`src/rtl/instr_fetch_pkg.sv`:
```
// Shared definitions for the instruction fetch block: FSM encoding, HALT opcode
// and the field layout of a 20-bit program word.
package instr_fetch_pkg;

  typedef enum logic [1:0] {
    IDLE   = 2'd0,
    FETCH  = 2'd1,
    ISSUE  = 2'd2,
    HALTED = 2'd3
  } state_e;

  localparam logic [3:0] OP_HALT = 4'hF;

  localparam int WORD_W = 20;
  localparam int OP_MSB = 19;
  localparam int OP_LSB = 16;
  localparam int A_MSB  = 15;
  localparam int A_LSB  = 8;
  localparam int B_MSB  = 7;
  localparam int B_LSB  = 0;

  function automatic logic [7:0] sat_inc8(input logic [7:0] v);
    return (v == 8'hFF) ? v : v + 8'd1;
  endfunction

endpackage

```
`src/rtl/instr_fetch_prog_mem.sv`:
```
// Program memory: one synchronous write port and one registered read port.
// The read register clears on reset; the storage array keeps its contents.
module prog_mem #(
  parameter int DEPTH = 16,
  parameter int AW    = 4,
  parameter int W     = 20
) (
  input  logic          clk,
  input  logic          rst,
  input  logic          we,
  input  logic [AW-1:0] waddr,
  input  logic [W-1:0]  wdata,
  input  logic          re,
  input  logic [AW-1:0] raddr,
  output logic [W-1:0]  rdata
);

  logic [W-1:0] mem_q [DEPTH];
  logic [W-1:0] rdata_d, rdata_q;

  // NOTE: the array has no reset so the program survives rst and maps onto plain RAM.
  always_ff @(posedge clk) begin
    if (we) mem_q[waddr] <= wdata;
  end

  // NOTE: combinational blocks assign every output a default first, so no latch is inferred.
  always_comb begin
    rdata_d = rdata_q;
    if (re) rdata_d = mem_q[raddr];
  end

  // NOTE: sequential state uses non-blocking assignments only.
  always_ff @(posedge clk or posedge rst) begin
    if (rst) rdata_q <= '0;
    else     rdata_q <= rdata_d;
  end

  assign rdata = rdata_q;

endmodule

```
`src/rtl/instr_fetch.sv`:
```
// Instruction fetch/issue FSM with pc and saturating issue counter.
// Optional macro FETCH_LOOP_EN: wrap pc to 0 after the last word instead of halting.
module instr_fetch
  import instr_fetch_pkg::*;
#(
  parameter int DEPTH = 16,
  parameter int AW    = 4
) (
  input  logic          clk,
  input  logic          rst,
  input  logic          start,
  input  logic          prog_we,
  input  logic [AW-1:0] prog_addr,
  input  logic [19:0]   prog_data,
  input  logic          issue_ready,
  output logic          issue_valid,
  output logic [3:0]    instr,
  output logic [7:0]    inA,
  output logic [7:0]    inB,
  output logic          busy,
  output logic          halted,
  output logic [AW-1:0] pc,
  output logic [7:0]    issue_count
);

  localparam logic [AW-1:0] PC_LAST = AW'(DEPTH - 1);

  state_e              state_d, state_q;
  logic [AW-1:0]       pc_d, pc_q;
  logic [7:0]          cnt_d, cnt_q;
  logic                rd_en;
  logic                mem_we;
  logic [WORD_W-1:0]   rdata;

  assign busy   = (state_q == FETCH) || (state_q == ISSUE);
  assign halted = (state_q == HALTED);
  assign mem_we = prog_we && !busy;

  prog_mem #(
    .DEPTH (DEPTH),
    .AW    (AW),
    .W     (WORD_W)
  ) u_prog_mem (
    .clk   (clk),
    .rst   (rst),
    .we    (mem_we),
    .waddr (prog_addr),
    .wdata (prog_data),
    .re    (rd_en),
    .raddr (pc_q),
    .rdata (rdata)
  );

  assign instr = rdata[OP_MSB:OP_LSB];
  assign inA   = rdata[A_MSB:A_LSB];
  assign inB   = rdata[B_MSB:B_LSB];

  always_comb begin
    state_d     = state_q;
    pc_d        = pc_q;
    cnt_d       = cnt_q;
    rd_en       = 1'b0;
    issue_valid = 1'b0;
    case (state_q)
      IDLE, HALTED: begin
        if (start) begin
          pc_d    = '0;
          cnt_d   = '0;
          state_d = FETCH;
        end
      end
      FETCH: begin
        rd_en   = 1'b1;
        state_d = ISSUE;
      end
      ISSUE: begin
        // The fetched word is only visible once registered, so a HALT op is
        // recognised here and retired without ever raising issue_valid.
        if (instr == OP_HALT) begin
          state_d = HALTED;
        end else begin
          issue_valid = 1'b1;
          if (issue_ready) begin
            cnt_d = sat_inc8(cnt_q);
            if (pc_q == PC_LAST) begin
`ifdef FETCH_LOOP_EN
              pc_d    = '0;
              state_d = FETCH;
`else
              state_d = HALTED;
`endif
            end else begin
              pc_d    = pc_q + AW'(1);
              state_d = FETCH;
            end
          end
        end
      end
      default: state_d = IDLE;
    endcase
  end

  always_ff @(posedge clk or posedge rst) begin
    if (rst) begin
      state_q <= IDLE;
      pc_q    <= '0;
      cnt_q   <= '0;
    end else begin
      state_q <= state_d;
      pc_q    <= pc_d;
      cnt_q   <= cnt_d;
    end
  end

  assign pc          = pc_q;
  assign issue_count = cnt_q;

endmodule

```
`config.mk`:
```
export PLATFORM = ihp-sg13g2
export DESIGN_NAME = instr_fetch
export DESIGN_NICKNAME = d
export VERILOG_FILES = /design/src/rtl/instr_fetch_pkg.sv /design/src/rtl/instr_fetch_prog_mem.sv /design/src/rtl/instr_fetch.sv
export SDC_FILE = /design/constraint.sdc
export NUM_CORES = 1
export LEC_CHECK = 0
export BUFFER_PORTS_ARGS = -buffer_cell sg13g2_buf_4
export CORE_MARGIN = 20
export CORE_UTILIZATION = 45
export CTS_CLUSTER_DIAMETER = 50
export DETAILED_ROUTE_END_ITERATION = 10
export PLACE_DENSITY_LB_ADDON = 0.05
export SYNTH_ARGS = -nofsm -noshare
export SYNTH_HDL_FRONTEND = slang
export SYNTH_HIERARCHICAL = 1
export SYNTH_SLANG_ARGS = --single-unit
```
`constraint.sdc`:
```
create_clock -name clk -period 1.69 [get_ports clk]
set_input_delay 0.0845 -clock clk [delete_from_list [all_inputs] [get_ports clk]]
set_output_delay 0.0845 -clock clk [all_outputs]
set_load 0.01 [all_outputs]
```
# Word-level counts from Yosys, hierarchy flattened
# Memory sizes are Yosys's and may differ from the RTL's. A register that Yosys moved wholly into a read port is not among the register bits.
# Cells that the tools add are included.
[op_classes]
addsub = 2
eq_ne = 12
muxes = 20
n_reduce_logical = 9
[ops]
columns = ["op", "n"]
rows = [
  ["$mux 8", 4],
  ["$mux 4", 4],
  ["$pmux 8 s2", 1],
  ["$ne 2x2->1 const B", 5],
  ["$reduce_and 5->1", 2],
  ["$add 8x1->8 const B", 1],
  ["$eq 4x4->1 const B", 2],
  ["$eq 8x8->1 const B", 1],
  ["$mux 2", 4],
  ["$pmux 4 s2", 1],
  ["$pmux 2 s3", 1],
  ["$mux 1", 5],
  ["$add 4x1->4 const B", 1],
  ["$eq 2x2->1 const B", 2],
  ["$ne 3x2->1 const B", 1],
  ["$eq 2x1->1 const B", 1],
  ["$logic_not 2->1", 1],
  ["$reduce_and 2->1", 1],
  ["$reduce_bool 2->1", 1],
  ["$reduce_or 2->1", 1],
  ["$logic_and 1x1->1", 1],
  ["$logic_not 1->1", 1],
  ["$logic_or 1x1->1", 1],
]
[word_totals]
input_bits = 29
register_bits = 14
ram_bits = 320
wordCells = 47
mem_count = 1
[memory_table]
columns = ["memory", "depth", "word_bits", "rd", "rd_ports_with_merged_regs", "write_ports", "line", "rtl"]
rows = [
  ["u_prog_mem.mem_q", 16, 20, 1, 1, 1, "instr_fetch_prog_mem.sv:18", "logic [W-1:0] mem_q [DEPTH];"],
]

# Longest topological paths before layout
# Gate-level depths: netlist of run 1.
[depth]
ltp_word = 6
mapped_depth = 8
mapped_depth_nobuf = 6

# Cells and area by module
# The synthesis of run 1 kept the hierarchy.
[by_module_without_submodules]
columns = ["module", "seq_area_each_um2", "n_inst", "area_per_inst_um2", "cells_each"]
rows = [
  ["prog_mem", 16656.2, 1, 28919.0, 1126],
  ["instr_fetch", 685.8, 1, 1583.7, 102],
]

# Worst setup path before layout of run 1
# Ideal clock, no wire load.
[synth_timing]
path_type = "register to register"
start = "register state_q[0]"
end = "memory u_prog_mem.mem_q[1][0]"
setup_slack_ps = 417
period_less_slack_ps = 1273
t_required_ps = 1568
stages_incl_launch_ff = 9
arrival_ps = 1151
path_cell_list = "dfrbpq_1 buf_16 xnor2_1 and2_1 nor2b_2 nand2_2 nor3_2 buf_8 mux2_1"
[synth_between]
elab_chain_cells = 6
[synth_lines]
columns = ["element", "line", "rtl"]
rows = [
  ["start, declared", "instr_fetch.sv:28", "state_e state_d, state_q;"],
  ["start signal, assigned", "instr_fetch.sv:109", "state_q <= state_d;"],
  ["$eq 2x1->1 / $eq 2x2->1 (equally long branches)", "instr_fetch.sv:35", "assign busy = (state_q == FETCH) || (state_q == ISSUE);"],
  ["$logic_or 1x1->1 (*)", "instr_fetch.sv:35", ""],
  ["$logic_not 1->1 (*)", "instr_fetch.sv:37", "assign mem_we = prog_we && !busy;"],
  ["$logic_and 1x1->1 (*)", "instr_fetch.sv:37", ""],
  ["net mem_we", "instr_fetch.sv:32", "logic mem_we;"],
  ["$mux 1 (*)", "instr_fetch_prog_mem.sv:23", "if (we) mem_q[waddr] <= wdata;"],
  ["$mux 1 (implied by the code) (*)", "instr_fetch_prog_mem.sv:23", ""],
  ["end, declared", "instr_fetch_prog_mem.sv:18", ""],
]
# Mark *: on every way through the listed nets, which the timed path passes. The rest lies on a longest branch.

# Final worst setup path of run 1
[layout_timing]
start = "register state_q[0]"
end = "memory u_prog_mem.mem_q[11][1]"
# Same word-level chain as after synthesis.

==> flow_summary_export.csv, run 1 <==
group,metric,value,unit
detailed_routing,drc,0,
hold_path,holdPathStages,4,
worst_setup_path,r2r_end,"u_prog_mem/mem_q[11][1]",
floorplan,die_w,300.4,microns
final_layout,fin_nets,1795,
global_routing,grt_use_total,8.484,%
yosys,synth.most_common_cell,"dfrbpq_1",
worst_setup_path,cp_common_cell,"buf_2",
final_layout,n_antenna_cell,0,
final_layout,final.fill_count,3348,
flow_run,drv_cap,0,
yosys,syn_area_per_cell,24.84,sq um
worst_setup_path,critical-path-max-stage-delay,0.25,ns
global_routing,antenna_found_initial,0,
detailed_routing,vias,10390,
worst_setup_path,cp_cell_sequence,"xnor2_1 > buf_2 > and2_1 > nand3_1 > nor2_1 > buf_2 > mux2_1",
timing,slew_headroom,84.93,%
worst_setup_path,critPathSlowestCell,"nor2_1",
timing,clock_skew,0.006504,ns
yosys,netlist_area,30500,sq um
status,status,"finished with violations",
worst_setup_path,end_kind,"register",
clock_network,cts_max_level,4,
floorplan,core,66870,sq um
final_layout,drive_above_1_share,15.61,%
final_layout,multi_input_area,11430,sq um
worst_setup_path,cp_top_family,"simple AND/OR/NAND/NOR gates",
placed_design,placed_area,33760,sq um
placed_design,routabilityCongestion,0.4729,
power,p_leak,2086,nW
worst_setup_path,path_buf_inv,2,
detailed_routing,post_drt_wl_per_cell,32.01,microns
global_routing,grt_pass1_vias,11589,
timing,final-hold-violation-count,0,
final_layout,design_area,38340,sq um
timing,drv_fanout,1,
final_layout,regArea,17340,sq um
floorplan,tap_cells,0,
yosys,synthTopCellsByCount,"dfrbpq_1 (354), mux2_1 (326), nand2b_1 (53)",
yosys,netlist_instances,1228,
status,violations,"fanout limit",
floorplan,die_area,90210,sq um
timing,worst_hold_slack,0.06244,ns
clock_network,clk_pin_slew,0.02,ns
worst_setup_path,startpoint_type,"register",
yosys,yosys_warnings,4,
placed_design,hpwl,42.30,mm
final_layout,areaGrowthSynthToFinish,25.70,%
worst_setup_path,crit_required,1.97,ns
clock_network,cts_sinks,354,
timing,fmax,0.6464,GHz
worst_setup_path,crit_path_max_fanout,7,
clock_network,numCtsBuffers,76,
detailed_routing,ant_nets,0,
yosys,ys.flop_type,"dfrbpq_1",
yosys,synthTopCellsByArea,"dfrbpq_1 (57%), mux2_1 (19%), mux4_1 (6.2%)",
floorplan,num_io_pins,64,
floorplan,std_cell_rows,68,
power,power.density,923.4,nW/um^2
hold_path,hold_path.class,"in -> reg",
clock_network,cts_tree,"built",
clock_network,insertion_delay,0.40,ns
hold_path,whs_endpoint,"u_prog_mem/mem_q[13][7]",
global_routing,grt_start_max_net_pins,17,
timing,fin_crit,1.547,ns
detailed_routing,viasPerCell,5.750,
timing,worstMarginPinSlew,0.3779,ns
hold_path,worstHoldStart,"prog_addr[0]",
yosys,synth_top_cell_by_area,"dfrbpq_1",
global_routing,grt_first_pass_wirelength,86.95,mm
placed_design,port_buffers,63,
yosys,synth_top_area_share,56.85,%
timing,finalCritPeriodShare,91.54,%
worst_setup_path,r2r_cells,7,
worst_setup_path,crit_type,"reg -> reg",
clock_network,clk_path_buf_depth,3,
power,vdd_ir_drop_max,20.36,mV
yosys,ys_ff_latch,354,
worst_setup_path,r2r_setup_slack,0.14,ns
global_routing,grt.overflow.total,0,
worst_setup_path,arrival,1.82,ns
yosys,synthDistinctLibCells,36,
floorplan,start_util,45.62,%
clock_network,root_buffer,"buf_8",
detailed_routing,routed_wl,57.84,mm
timing,final_max_slew_viol_count,0,
yosys,yosysSeqAreaShare,56.85,%
floorplan,die_h,300.4,microns
detailed_routing,first_pass_iters,4,
detailed_routing,drt_iter0_drc,422,
timing,setup_viol,0,
worst_setup_path,r2r_start,"state_q[0]",
[cell families (layout without fill, tap and decap cells)]
group / Yosys count / after routing / synth area share [%]
xor+xnor: 1 / 1 / 0.04759
simple gates: 236 / 236 / 6.900
buf+inv: 131 / 391 / 5.657
mux: 396 / 396 / 26.95
flops: 354 / 354 / 56.85
compound gates: 109 / 109 / 3.572
other cells: 1 / 320 / 0.02379
[report_power, final]
part / internal [mW] / total, mW / switching (mW)
combinational: 4.39 / 7.32 / 2.93
clock: 7.51 / 10.6 / 3.14
sequential: 16.2 / 17.4 / 1.28
[worst reg2reg max path: cells and delay by family (launching register included)]
| family | cells | stage delay (ns) |
|---|---|---|
| buf+inv | 2 | 0.38 |
| simple gates | 3 | 0.54 |
| xor+xnor | 1 | 0.10 |
| mux | 1 | 0.21 |
| flops | 1 | 0.19 |
[cell usage in the layout (no fill, tap or decap), drive strengths merged]
| cell | n |
|---|---|
| dfrbpq | 354 |
| mux2 | 346 |
| buf | 329 |
| tiehi | 320 |
| nor2 | 61 |
| nand2b | 54 |
| mux4 | 50 |
| o21ai | 42 |
| inv | 38 |
| nand2 | 33 |
| nand3 | 31 |
| a21oi | 31 |
| a22oi | 25 |
| dlygate4sd3 | 24 |
| nor2b | 14 |
| nor3 | 14 |
| and2 | 10 |
| a221oi | 9 |
| nand4 | 8 |
| and4 | 4 |
| nand3b | 2 |
| or3 | 2 |
| a21o | 2 |
| xnor2 | 1 |
| and3 | 1 |
| or2 | 1 |
| nor4 | 1 |
[cell type report]
| class | instances | area share, % |
|---|---|---|
| inverters | 10 | 0.1420 |
| tie cells | 320 | 6.057 |
| clock buffers | 91 | 10.25 |
| repair buffers | 262 | 7.974 |
| clock inverters | 28 | 0.5347 |
| flip-flops and latches | 354 | 45.23 |
| multi-input cells | 742 | 29.81 |
[layer usage]
layer / up-vias / wire, microns / global-route usage [%]
Metal1: 5553 / - / -
Metal2: 4728 / 29770 / 19.75
Metal3: 105 / 27280 / 14.47
Metal4: 4 / 797 / 0.2285
Metal5: - / 1 / 0
[sequential cells by signal, indices dropped and copies added, names as in the netlist]
signal and cells:
pc 4, u_prog_mem/rdata 20, state_q 2, issue_count 8
u_prog_mem/mem_q 320
[what timing repair did]
item,4_1_cts,5_1_grt
pin swaps,1,1
hold buffers,24,0
gates resized for setup,1,2
setup endpoints to repair,25,204
hold endpoints to repair,73,0
setup buffers,2,2
[through the flow]
step	setup TNS (ns)	std cells	util [%]	total power [mW]	worst slack, ns
2_1_floorplan	0	1547	-	22.76	0.4171
3_3_place_gp	-0.3980	1660	50.49	24.68	-0.04857
3_5_place_dp	-1.028	1660	50.49	24.78	-0.08442
4_1_cts	0	1805	57.31	35.55	0.0005658
5_1_grt	-0.01413	1807	57.34	36.75	-0.006310
6_report	0	1807	57.34	35.40	0.1430
[how the worst max path moves through the flow]
| stage | startpoint | to | cells after the start |
|---|---|---|---|
| 6_report | state_q[0] | u_prog_mem/mem_q[11][1] | 7 |
| 5_1_grt | state_q[0] | u_prog_mem/mem_q[11][1] | 7 |
| 4_1_cts | state_q[1] | u_prog_mem/mem_q[11][6] | 6 |
| 3_5_place_dp | state_q[1] | u_prog_mem/mem_q[0][16] | 7 |
| 3_3_place_gp | state_q[1] | u_prog_mem/mem_q[0][11] | 7 |
| 2_1_floorplan | state_q[0] | u_prog_mem/mem_q[1][0] | 8 |
Power figures use the tool's default switching activity.
==> run 2: changes to the inputs <==
- clock period: 1.69 -> 1.3 ns (I/O delays scaled with it)
==> run 2 against run 1 <==
Net effect:
- the run ends with fanout limit, setup timing unresolved
- flip-flop and latch count did not move
- critical path depth increased by 2
- first-iteration DRC count fell by 5.2%
- global-route usage about the same
- hold slack got worse by 0.026 ns
- sequential share of layout area is 2.4 points lower
- core utilization up 3.3 points
- cell count up 2.8%
- worst setup slack got worse by 0.25 ns
- design area grew 5.7%
- count of clock-buffer cells in the layout is the same
==> flow_summary_export.csv, run 2 (synthesized netlist as in run 1, its figures left out) <==
group,metric,value,unit
status,status,"finished with violations",
status,violations,"fanout limit, setup timing",
floorplan,num_io_pins,64,
worst_setup_path,startpoint_type,"register",
clock_network,root_buffer,"buf_8",
final_layout,design_area,40530,sq um
detailed_routing,ant_nets,0,
clock_network,cts_tree,"built",
timing,setup_ws,-0.1033,ns
final_layout,areaGrowthSynthToFinish,32.88,%
detailed_routing,post_drt_wl_per_cell,31.45,microns
timing,final-hold-violation-count,0,
timing,fmax,0.7126,GHz
global_routing,grt_pass1_vias,11763,
final_layout,n_antenna_cell,0,
floorplan,start_util,45.62,%
final_layout,final.fill_count,3146,
detailed_routing,first_pass_iters,4,
worst_setup_path,cp_cell_sequence,"xnor2_1 > buf_8 > and2_1 > nor2b_2 > nand2_2 > nor2_2 > buf_2 > buf_8 > mux2_1",
floorplan,tap_cells,0,
final_layout,mostFrequentLayoutCells,"dfrbpq_1 (352), mux2_1 (326), tiehi (320), buf_16 (113), buf_1 (94)",
global_routing,grt_use_total,8.530,%
placed_design,placed_area,34920,sq um
detailed_routing,drt_iter0_drc,400,
global_routing,grt.overflow.total,0,
clock_network,cts_sinks,354,
final_layout,fin_nets,1848,
floorplan,core,66870,sq um
power,p_sw,9.697,mW
timing,clock_skew,0.007305,ns
timing,final_max_slew_viol_count,0,
clock_network,numCtsBuffers,75,
worst_setup_path,critPathSlowestCell,"dfrbpq_2",
timing,drv_fanout,1,
timing,worstMarginPinSlew,0.3173,ns
clock_network,cts_max_level,4,
timing,finalCritPeriodShare,107.9,%
power,vdd_ir_drop_max,21.40,mV
global_routing,grt_first_pass_wirelength,87.43,mm
timing,slew_headroom,87.35,%
power,power.density,1158,nW/um^2
timing,rsz0062_at_grt,"yes",
power,comb_power_share,21.9,%
floorplan,die_w,300.4,microns
floorplan,die_h,300.4,microns
worst_setup_path,critical-path-max-stage-delay,0.19,ns
clock_network,clk_path_buf_depth,3,
power,sw_frac_of_total,20.66,%
timing,fin_crit,1.403,ns
power,sequentialPowerShare,48.2,%
floorplan,die_area,90210,sq um
clock_network,insertion_delay,0.40,ns
worst_setup_path,crit_required,1.57,ns
timing,worst_hold_slack,0.03648,ns
timing,setup_viol,233,
detailed_routing,metal4_length,272,microns
worst_setup_path,crit_type,"reg -> reg",
worst_setup_path,crit_path_max_fanout,7,
detailed_routing,routed_wl,58.44,mm
power,power.internal,37.22,mW
power,power_frac_clock,29.9,%
clock_network,clk_pin_slew,0.02,ns
worst_setup_path,cp_common_cell,"buf_8",
detailed_routing,viasPerCell,5.679,
final_layout,top_register,"u_prog_mem/mem_q",
detailed_routing,drc,0,
hold_path,hold_path.class,"in -> reg",
detailed_routing,wl_metal2,30.42,mm
global_routing,antenna_found_initial,0,
final_layout,mostFrequentLayoutCell,"dfrbpq_1",
floorplan,std_cell_rows,68,
worst_setup_path,end_kind,"register",
flow_run,drv_cap,0,
power,p_leak,2030,nW
detailed_routing,metal3_wirelength,27.75,mm
detailed_routing,vias,10552,
final_layout,largest_reg_flops,320,
placed_design,routabilityCongestion,0.4711,
final_layout,drive_above_1_share,19.05,%
global_routing,grt_start_max_net_pins,17,
placed_design,hpwl,42.94,mm
worst_setup_path,arrival,1.68,ns
placed_design,port_buffers,63,
run 2: cell count changes in the layout (fill, tap and decap cells not counted), sizes merged:
cell         change
inv              -3
dlygate4sd3      -5
buf             +59
run 2: power groups by stage:
stage | clock network [mW] | logic [mW] | registers [mW]
finish | 14.0 | 10.3 | 22.6
global route | 14.6 | 11.1 | 23.0
CTS | 14.2 | 10.2 | 22.7
detailed placement | 0 | 9.96 | 22.7
global placement | 0 | 9.88 | 22.7
floorplan | 0 | 7.41 | 22.2
run 2: layer usage:
layer   vias up  part of all wire, %  GRT usage (%)
Metal1     5642                    -              -
Metal2     4857                   52          19.65
Metal5        -                    0              0
Metal3       53                   47          14.87
Metal4        0                 0.47        0.03333
run 2: worst paths after layout:
path / start / endpoint / slack, ns / cells after the start
min reg2reg: u_prog_mem/rdata[4] / u_prog_mem/rdata[4] / 0.31 / 2
min in group asynchronous: rst / u_prog_mem/rdata[1] / 0.40 / 3
max reg2reg: state_q[1] / u_prog_mem/mem_q[9][15] / -0.10 / 9
max: state_q[1] / u_prog_mem/mem_q[9][15] / -0.10 / 9
min: prog_data[6] / u_prog_mem/mem_q[14][6] / 0.04 / 3
max in group asynchronous: rst / u_prog_mem/rdata[2] / 0.55 / 5
run 2: cell type report:
type	instances	area, sq um	area share (%)
clock inverters	25	168.7	0.4163
repair buffers	316	5162	12.74
flip-flops and latches	354	17350	42.80
clock buffers	91	4019	9.915
inverters	10	54.43	0.1343
tie cells	320	2322	5.730
multi-input cells	742	11460	28.27
run 2: worst max-delay path: cells and delay by family, from the launching register on:
| family | cells | cell delay (ns) |
|---|---|---|
| muxes | 1 | 0.16 |
| and+or+nand+nor | 4 | 0.49 |
| xor gates and xnor gates | 1 | 0.11 |
| DFF | 1 | 0.19 |
| buffers and inverters | 3 | 0.32 |
run 2: through the flow:
stage | setup TNS [ns] | instances | util, % | power (mW) | setup WS, ns
after floorplan | 0 | 1547 | - | 29.59 | 0.02705
after global placement | -42.51 | 1697 | 52.22 | 32.57 | -0.1802
after global routing | -36.78 | 1858 | 60.61 | 48.70 | -0.1919
after CTS | -10.31 | 1850 | 59.96 | 47.05 | -0.1079
after detailed placement | -51.28 | 1697 | 52.22 | 32.70 | -0.2271
final | -10.99 | 1858 | 60.61 | 46.92 | -0.1033
run 2: repair_timing:
item / 4_1_cts / 5_1_grt
pin swaps: 15 / 8
gates cloned: 0 / 0
endpoints found under the setup margin: 321 / 338
hold endpoints to repair: 128 / 0
setup buffers: 19 / 9
gates resized for setup: 51 / 33
hold buffers: 19 / 0
==> run 3: changes to the inputs <==
--- a/config.mk
+++ b/config.mk
@@ -15,3 +15,2 @@
 export SYNTH_HDL_FRONTEND = slang
-export SYNTH_HIERARCHICAL = 1
 export SYNTH_SLANG_ARGS = --single-unit
==> constraint.sdc (replaced) <==
create_clock -name clk -period 1.2 [get_ports clk]
set_input_delay 0.06 -clock clk [delete_from_list [all_inputs] [get_ports clk]]
set_output_delay 0.06 -clock clk [all_outputs]
set_load 0.02 [all_outputs]
==> run 3 against run 2 <==
Net effect:
- the run still ends with fanout limit, setup timing unresolved
- area after synthesis down 1.7%
- hold slack better by 0.016 ns
- count of clock-buffer cells in the layout up 3
- total power up 9.6%
- clock power up 8%
- wire length up 0.99%
- cell count up 3.0%
- critical endpoint is now u_prog_mem.mem_q[1][19]
- highest routed layer unchanged
==> flow_summary_export.csv, run 3 <==
group,metric,value,unit
status,status,"finished with violations",
status,violations,"fanout limit, setup timing",
yosys,synthTopCellsByArea,"dfrbpq_1 (58%), mux2_1 (21%), mux4_1 (6.7%)",
detailed_routing,vias,10636,
yosys,synthDistinctLibCells,31,
clock_network,clk_pin_slew,0.02,ns
worst_setup_path,end_kind,"register",
final_layout,largest_reg_flops,320,
yosys,synth_top_cell_by_area,"dfrbpq_1",
final_layout,multi_input_area,11460,sq um
clock_network,cts_sinks,354,
yosys,synth.most_common_cell,"dfrbpq_1",
floorplan,num_io_pins,64,
timing,setup_ws,-0.1937,ns
worst_setup_path,arrival,1.67,ns
yosys,ys.flop_type,"dfrbpq_1",
detailed_routing,metal3_wirelength,27.43,mm
global_routing,antenna_found_initial,0,
yosys,yosysSeqAreaShare,57.82,%
placed_design,hpwl,43.96,mm
worst_setup_path,startpoint_type,"register",
detailed_routing,drt_iter0_drc,404,
timing,fin_tns_setup,-39.60,ns
detailed_routing,wl_metal2,31.17,mm
power,power.density,1249,nW/um^2
global_routing,grt_first_pass_wirelength,88.26,mm
timing,fmax,0.7175,GHz
placed_design,port_buffers,63,
floorplan,die_area,88910,sq um
floorplan,die_h,298.2,microns
yosys,synth_top_area_share,57.82,%
flow_run,drv_cap,0,
final_layout,mostFrequentLayoutCells,"dfrbpq_1 (347), mux2_1 (341), tiehi (320), buf_1 (119), buf_16 (112)",
placed_design,placed_area,35500,sq um
timing,rsz0062_at_grt,"yes",
final_layout,top_register,"u_prog_mem.mem_q",
global_routing,grt.overflow.total,0,
detailed_routing,post_drt_wl_per_cell,30.85,microns
yosys,synthTopCellsByCount,"dfrbpq_1 (354), mux2_1 (341), buf_1 (89)",
power,vdd_ir_drop_max,15.98,mV
timing,final_max_slew_viol_count,0,
global_routing,grt_use_total,8.690,%
clock_network,numCtsBuffers,79,
hold_path,hold_path.class,"in -> reg",
yosys,synth_mux_area_share,27.36,%
yosys,netlist_area,29990,sq um
detailed_routing,drc,0,
placed_design,routabilityCongestion,0.4778,
floorplan,core,65280,sq um
worst_setup_path,crit_required,1.47,ns
final_layout,mostFrequentLayoutCell,"dfrbpq_1",
final_layout,n_antenna_cell,0,
final_layout,areaGrowthSynthToFinish,37.32,%
final_layout,design_area,41190,sq um
detailed_routing,viasPerCell,5.560,
yosys,synth_comb_area_leader,"multiplexers",
timing,clock_skew,0.007251,ns
timing,final-hold-violation-count,0,
timing,setup_viol,322,
floorplan,start_util,45.95,%
yosys,syn_area_per_cell,24.17,sq um
power,p_leak,1890,nW
yosys,ys_ff_latch,354,
detailed_routing,first_pass_iters,5,
detailed_routing,ant_nets,0,
clock_network,root_buffer,"buf_8",
yosys,netlist_instances,1241,
worst_setup_path,crit_path_max_fanout,7,
global_routing,grt_start_max_net_pins,17,
timing,worstMarginPinSlew,0.2577,ns
timing,finalCritPeriodShare,116.1,%
yosys,yosys_warnings,1,
timing,fin_crit,1.394,ns
floorplan,std_cell_rows,67,
final_layout,fin_nets,1905,
worst_setup_path,crit_type,"reg -> reg",
final_layout,regArea,17350,sq um
final_layout,drive_above_1_share,18.98,%
yosys,synth_compound_area_share,1.039,%
clock_network,cts_max_level,4,
yosys,synth_xor_area_share,0.04839,%
clock_network,clk_path_buf_depth,3,
detailed_routing,metal4_length,424,microns
final_layout,final.fill_count,3016,
global_routing,grt_pass1_vias,11709,
clock_network,insertion_delay,0.39,ns
timing,drv_fanout,1,
yosys,synth-simple-area-share,9.576,%
floorplan,die_w,298.2,microns
detailed_routing,routed_wl,59.02,mm
floorplan,tap_cells,0,
clock_network,cts_tree,"built",
timing,slew_headroom,89.72,%
[run 3: cell types whose count changed in the layout (fill, tap and decap cells not counted), moves of 10 or more]
cell / previous run / this run
a22oi_1: 25 / 11
mux2_2: 20 / 0
nor2b_1: 12 / 2
nand3_1: 31 / 81
nand2b_1: 53 / 71
buf_8: 69 / 83
nand2_1: 31 / 85
o21ai_1: 42 / 10
nand4_1: 8 / 30
nand3b_1: 2 / 12
mux2_1: 326 / 341
a21oi_1: 31 / 0
buf_1: 94 / 119
nor2_1: 45 / 8
[run 3: worst paths after layout]
kind,end,depth (start not counted),slack (ns),startpoint
min in group asynchronous,issue_count[7],2,0.07,rst
hold / removal,u_prog_mem.mem_q[15][1],3,0.05,prog_data[1]
setup / recovery,u_prog_mem.mem_q[1][19],10,-0.19,state_q[1]
setup reg to reg,u_prog_mem.mem_q[1][19],10,-0.19,state_q[1]
hold reg to reg,u_prog_mem.mem_q[6][1],1,0.31,u_prog_mem.mem_q[6][1]
max in group asynchronous,u_prog_mem.rdata[0],3,0.81,rst
[run 3: per-stage QoR]
stage	utilization, %	hold WS [ns]	instances	power, mW	worst slack (ns)
final	63.10	0.05285	1913	51.44	-0.1937
after global routing	63.10	0.02735	1913	53.40	-0.3389
after CTS	62.50	0.01723	1903	51.55	-0.2078
after detailed placement	54.38	0.2550	1737	35.80	-0.2325
after global placement	54.38	0.2608	1737	35.65	-0.2164
after floorplan	-	0.2015	1560	31.99	-0.1190
[run 3: per-layer routing]
| layer | up-vias | track usage (%) | share of wire, % |
|---|---|---|---|
| Metal5 | - | 0 | 0 |
| Metal1 | 5769 | - | - |
| Metal4 | 0 | 0.02888 | 0.72 |
| Metal2 | 4804 | 20.32 | 53 |
| Metal3 | 63 | 14.92 | 46 |
[run 3: kinds of logic after synthesis]
group | Yosys count
buffers and inverters | 142
AO/OA/AOI/OAI | 28
XOR/XNOR | 1
other | 1
flip-flops | 354
AND/OR/NAND/NOR | 321
multiplexers | 394
[run 3: worst max-delay path, stage by stage, from the launching register on]
cell      delay, ns
dfrbpq_2       0.19
xnor2_1        0.13
buf_2          0.12
inv_2          0.03
buf_2          0.08
nor4_2         0.15
nand3b_1       0.16
buf_4          0.12
buf_8          0.08
buf_16         0.08
mux2_1         0.13
[run 3: layout make-up]
class / count / share of cell area (%)
flip-flops and latches: 354 / 42.13
multi-input cells: 744 / 27.82
repair buffers: 364 / 14.10
clock buffers: 94 / 9.731
tie cells: 320 / 5.639
clock inverters: 24 / 0.4053
inverters: 13 / 0.1762
[run 3: timing repair]
action | CTS | global route
resized for setup | 59 | 40
setup buffers | 32 | 13
hold buffers | 19 | 0
endpoints found under the setup margin | 334 | 354
pin swaps | 18 | 8
endpoints found under the hold margin | 107 | 0
[run 3: power breakdown]
part	internal, mW	switching (mW)
Sequential	23.4	1.81
Clock	10.7	4.37
Combinational	7.09	4.05
Total	41.2	10.2
